## config.mk

```make
export PLATFORM = ihp-sg13g2
export DESIGN_NAME = regfile
export DESIGN_NICKNAME = d
export VERILOG_FILES = /design/src/rtl/regfile.sv
export SDC_FILE = /design/constraint.sdc
export NUM_CORES = 2
export LEC_CHECK = 0
export ABC_AREA = 1
export BUFFER_PORTS_ARGS = -buffer_cell sg13g2_buf_2
export CORE_AREA = 20 20 630 481
export CTS_CLUSTER_DIAMETER = 30
export DETAILED_ROUTE_END_ITERATION = 8
export DIE_AREA = 0 0 650 501
export GPL_TIMING_DRIVEN = 0
export PLACE_DENSITY = 0.61
export SYNTH_ARGS = -nofsm -noshare
export SYNTH_HDL_FRONTEND = slang
export SYNTH_SLANG_ARGS = --single-unit
```

## constraint.sdc

```tcl
create_clock -name Clk -period 2.15 [get_ports Clk]
set_input_delay 0.1075 -clock Clk [delete_from_list [all_inputs] [get_ports Clk]]
set_output_delay 0.1075 -clock Clk [all_outputs]
set_load 0.02 [all_outputs]
```

## src/rtl/regfile.sv

```systemverilog
// 32x32 register file: two combinational read ports, one synchronous write port.
// r0 has no storage and always reads zero.
module regfile (
   input  logic        Clk,
   input  logic        Reset,
   output logic [31:0] ReadData1,
   output logic [31:0] ReadData2,
   input  logic [31:0] WriteData,
   input  logic [4:0]  ReadRegister1,
   input  logic [4:0]  ReadRegister2,
   input  logic [4:0]  WriteRegister,
   input  logic        RegWrite
);

   logic [31:0] regs [1:31];
   logic [31:1] load;
   logic [31:0] bank [0:31];

   assign bank[0] = '0;

   for (genvar g = 1; g < 32; g++) begin : g_reg
      // One-hot write decode; address 0 has no slot so its writes vanish.
      assign load[g] = RegWrite && (WriteRegister == 5'(g));

      always_ff @(posedge Clk) begin
         if (Reset)
            regs[g] <= '0;
         else if (load[g])
            regs[g] <= WriteData;
      end

      assign bank[g] = regs[g];
   end

   assign ReadData1 = bank[ReadRegister1];
   assign ReadData2 = bank[ReadRegister2];

endmodule

```

==> results.toml <==
[outcome]
run_status = "finished, violations left"
violations = "fanout limit, setup timing"

[power_and_ir_drop]
intPower_mw = 54.50
total_switching_power_mw = 14.96
sw_frac_of_total_pct = 21.54
leakage_power_nw = 9337
clock_power_share_pct = 54.4
power.combinational.fraction_pct = 9.2
power.density_nw_per_um2 = 475.7
power.sequential.fraction_pct = 36.4
ir_drop_mv = 37.84

[global_routing]
number_of_antenna_violations_at_the_first_check_in_global_routing = 7
grt-ovfl-total = 0
wire_length_of_the_first_global_routing_pass_mm = 783.1
number_of_global_route_vias_before_repair = 67310
grt_util_all_layers_pct = 23.84
maximum_number_of_pins_on_one_net_before_global_route_repair = 17

[cells_and_area]
sequential_cell_area_sq_um = 48600
number_of_nets_in_the_layout = 10240
reg_top3 = "regs: 992 flops"
finalNonFillerCells = 10410
multiInputGateArea_sq_um = 48590
drive_gt1_share_pct = 17.43
largest_register_ff_count = 992
area_growth_pct = 31.41
fillCellCount = 16050
largest_register_by_flop_count = "regs"

[die]
fp.dieH_microns = 501
initial_utilization_pct = 39.86
area_of_the_core_sq_um = 278800
dieWidth_microns = 650
fp-row-count = 121
num_io_pins = 114
tapCellCount = 0
design.die.area_sq_um = 325700

[detailed_routing]
highest_layer = "Metal5"
drt_wl_total_mm = 627.1
post_drt_via_cell_ratio = 7.430
drc_errors = 0
drt-pass1-iter-count = 8
detailedRoute.firstIterationViolations = 12970
final_antenna_violating_net_count = 0
vias = 77350
metal2Wirelength_mm = 175.2
metal4_length_mm = 114.5
routed-wl-metal3_mm = 264.2
routedWlPerCell_microns = 60.23

[sta]
skew_ns = 0
setup-violations-final = 55
layout_worst_path_cycle_share_pct = 111.0
timing.max_slew.rel_slack_pct = 71.20
tightest_slew_ns = 0.7221
final.min_clock_period_ns = 2.387
finalHoldWorstSlack_ns = 0.1684
final-max-slew-violation-count = 0
timing_hold_violations_final = 0
fin_setup_tns_ns = -3.946
setup_ws_ns = -0.2372
fanout_violations = 4
max_freq_mhz = 418.9

[min_path]
min_delay_worst_endpoint = "regs[0][149]"
holdPathStages = 3
hp-class = "input port to flop"
hp-start = "WriteData[21]"

[clock_tree]
clk-insertion-delay-late_ns = 0.45
cts_max_level = 6
tritoncts_clock_tree = "done"
cts_inserted_buffers = 347
clk_transition_reported_paths_ns = 0.02
count_of_clock_tree_sinks = 992
clock_tree.buffer_depth = 4
cts_root_buf = "sg13g2_buf_16"

[yosys]
cell_area_synth_sq_um = 111100
ys_seq_elements = 992
syn-instance-count = 8038
seq_area_frac_synth_pct = 43.73
yosys_most_used_dff = "sg13g2_dfrbpq_1"
yosys_warnings = 2
avgSynthCellArea_sq_um = 13.83
yosys.cell_types.count = 29

[worst_setup_path]
worstReg2RegStart = "regs[0][143]"
worstPathMaxFanout = 8
crit_path_top_delay_cell = "sg13g2_buf_2"
crit_path_max_incr_delay_ns = 0.29
reg2reg_setup_slack_ns = 1.32
worst_r2r_path_depth = 3
required_ns = 2.04
critical-path-top-cell-by-count = "sg13g2_buf_2"
regToRegEndpoint = "regs[0][143]"
critPathArrivalTime_ns = 2.28
setup.worst_path.end_class = "primary output"
critical_path.startpoint_type = "input port"
crit_chain = "buf_8 > buf_8 > buf_2 > buf_2 > buf_4 > nand3_1 > nand3_1 > nand2_1 > nand2_1 > nor2b_1 > nor2_1 > buf_2"
category_of_the_most_critical_setup_path = "input port to primary output"

[place]
port_buffers = 99
dpl.hpwl_mm = 509.4
place_ws_ns = -1.314
dp_cells = 9803
gpl.final_weighted_congestion = 0.7837

[flow_run]
max_cap_viol_count = 0
==> through the flow <==
| step | utilization, % | cell area [sq um] | power [mW] |
|---|---|---|---|
| after floorplan | - | 118300 | 27.90 |
| after global placement | 42.76 | 119200 | 30.50 |
| after detailed placement | 44.52 | 124100 | 31.06 |
| after CTS | 52.23 | 145600 | 68.44 |
| after global routing | 52.38 | 146000 | 69.77 |
| final | 52.38 | 146000 | 69.47 |
==> cells in the final DEF (no fill, tap or decap) <==
cell	n
sg13g2_buf_2	386
sg13g2_inv_8	1
sg13g2_buf_1	508
sg13g2_nor2_1	357
sg13g2_buf_8	244
sg13g2_inv_4	30
sg13g2_dfrbpq_1	992
sg13g2_a21o_1	3
sg13g2_mux2_1	2
sg13g2_nand2_2	173
sg13g2_o21ai_1	1496
sg13g2_and2_1	1
sg13g2_tiehi	992
sg13g2_nor2b_2	5
sg13g2_inv_2	78
sg13g2_a21oi_2	21
sg13g2_nor2_2	46
sg13g2_buf_16	404
sg13g2_nand2_1	2224
sg13g2_a22oi_1	25
sg13g2_buf_4	419
sg13g2_nor3_2	2
sg13g2_a21oi_1	617
sg13g2_inv_1	510
sg13g2_nor3_1	109
sg13g2_nand3_1	517
sg13g2_nand2b_1	167
sg13g2_and2_2	4
sg13g2_nor2b_1	31
sg13g2_nand3b_1	2
sg13g2_antennanp	10
sg13g2_dlygate4sd3_1	35
==> synth_stat cells, types with 25 or more instances <==
cell,count,area share [%]
sg13g2_nand3_1,517,4.2
sg13g2_nand2_2,125,1.2
sg13g2_nand2_1,2272,15
sg13g2_a22oi_1,25,0.24
sg13g2_buf_1,124,0.81
sg13g2_o21ai_1,1496,12
sg13g2_nor2_1,384,2.5
sg13g2_buf_8,197,4.2
sg13g2_buf_4,293,3.8
sg13g2_nor2b_1,33,0.27
sg13g2_dfrbpq_1,992,44
sg13g2_buf_2,136,1.1
sg13g2_nor3_1,109,0.89
sg13g2_a21oi_1,638,5.2
sg13g2_inv_1,463,2.3
sg13g2_nand2b_1,167,1.4
==> cell families after synthesis <==
group / share of synthesized area (%)
AOI/OAI and AO/OA: 17.70
buffers and inverters: 12.91
other: 0.006530
muxes: 0.03265
and+or+nand+nor: 25.63
DFF: 43.73
==> area by class of cell <==
class	instances	share of cell area, %
diodes	10	0.03727
plain buffers	764	8.024
clock buffers	423	12.65
clock inverters	140	0.6920
inverters	479	1.832
multi-input cells	5802	33.27
flip-flops and latches	992	33.28
tie cells	992	4.930
repair buffers	809	5.296
==> timing repair <==
action | CTS | global route
endpoints found under the setup margin | 64 | 58
pin swaps | 20 | 10
setup buffers | 0 | 0
hold endpoints to repair | 85 | 0
gates resized for setup | 447 | 95
hold buffers | 35 | 0
==> power by group through the flow <==
stage	combinational, mW	clock [mW]	sequential [mW]
floorplan	2.48	0	25.4
CTS	5.78	37.4	25.3
global route	6.12	38.4	25.3
finish	6.42	37.8	25.3
global placement	5.04	0	25.5
detailed placement	5.60	0	25.5
==> worst max path at each step <==
stage	start	end
global route	ReadRegister2[1]	ReadData2[24]
global placement	ReadRegister1[1]	ReadData1[21]
finish	ReadRegister1[0]	ReadData1[9]
detailed placement	ReadRegister1[3]	ReadData1[21]
floorplan	Reset	regs[0][521]
CTS	ReadRegister1[0]	ReadData1[7]
==> metal layers <==
metal,vias to the layer above,track usage (%)
Metal1,30510,-
Metal2,33630,39.12
Metal3,9482,40.31
Metal4,3735,9.221
Metal5,-,6.624
==> critical path, delay by kind of cell <==
| kind | cells | cell delay (ns) |
|---|---|---|
| buffers and inverters | 6 | 1.18 |
| and+or+nand+nor | 6 | 0.98 |
(Power assumes the default switching activity.)
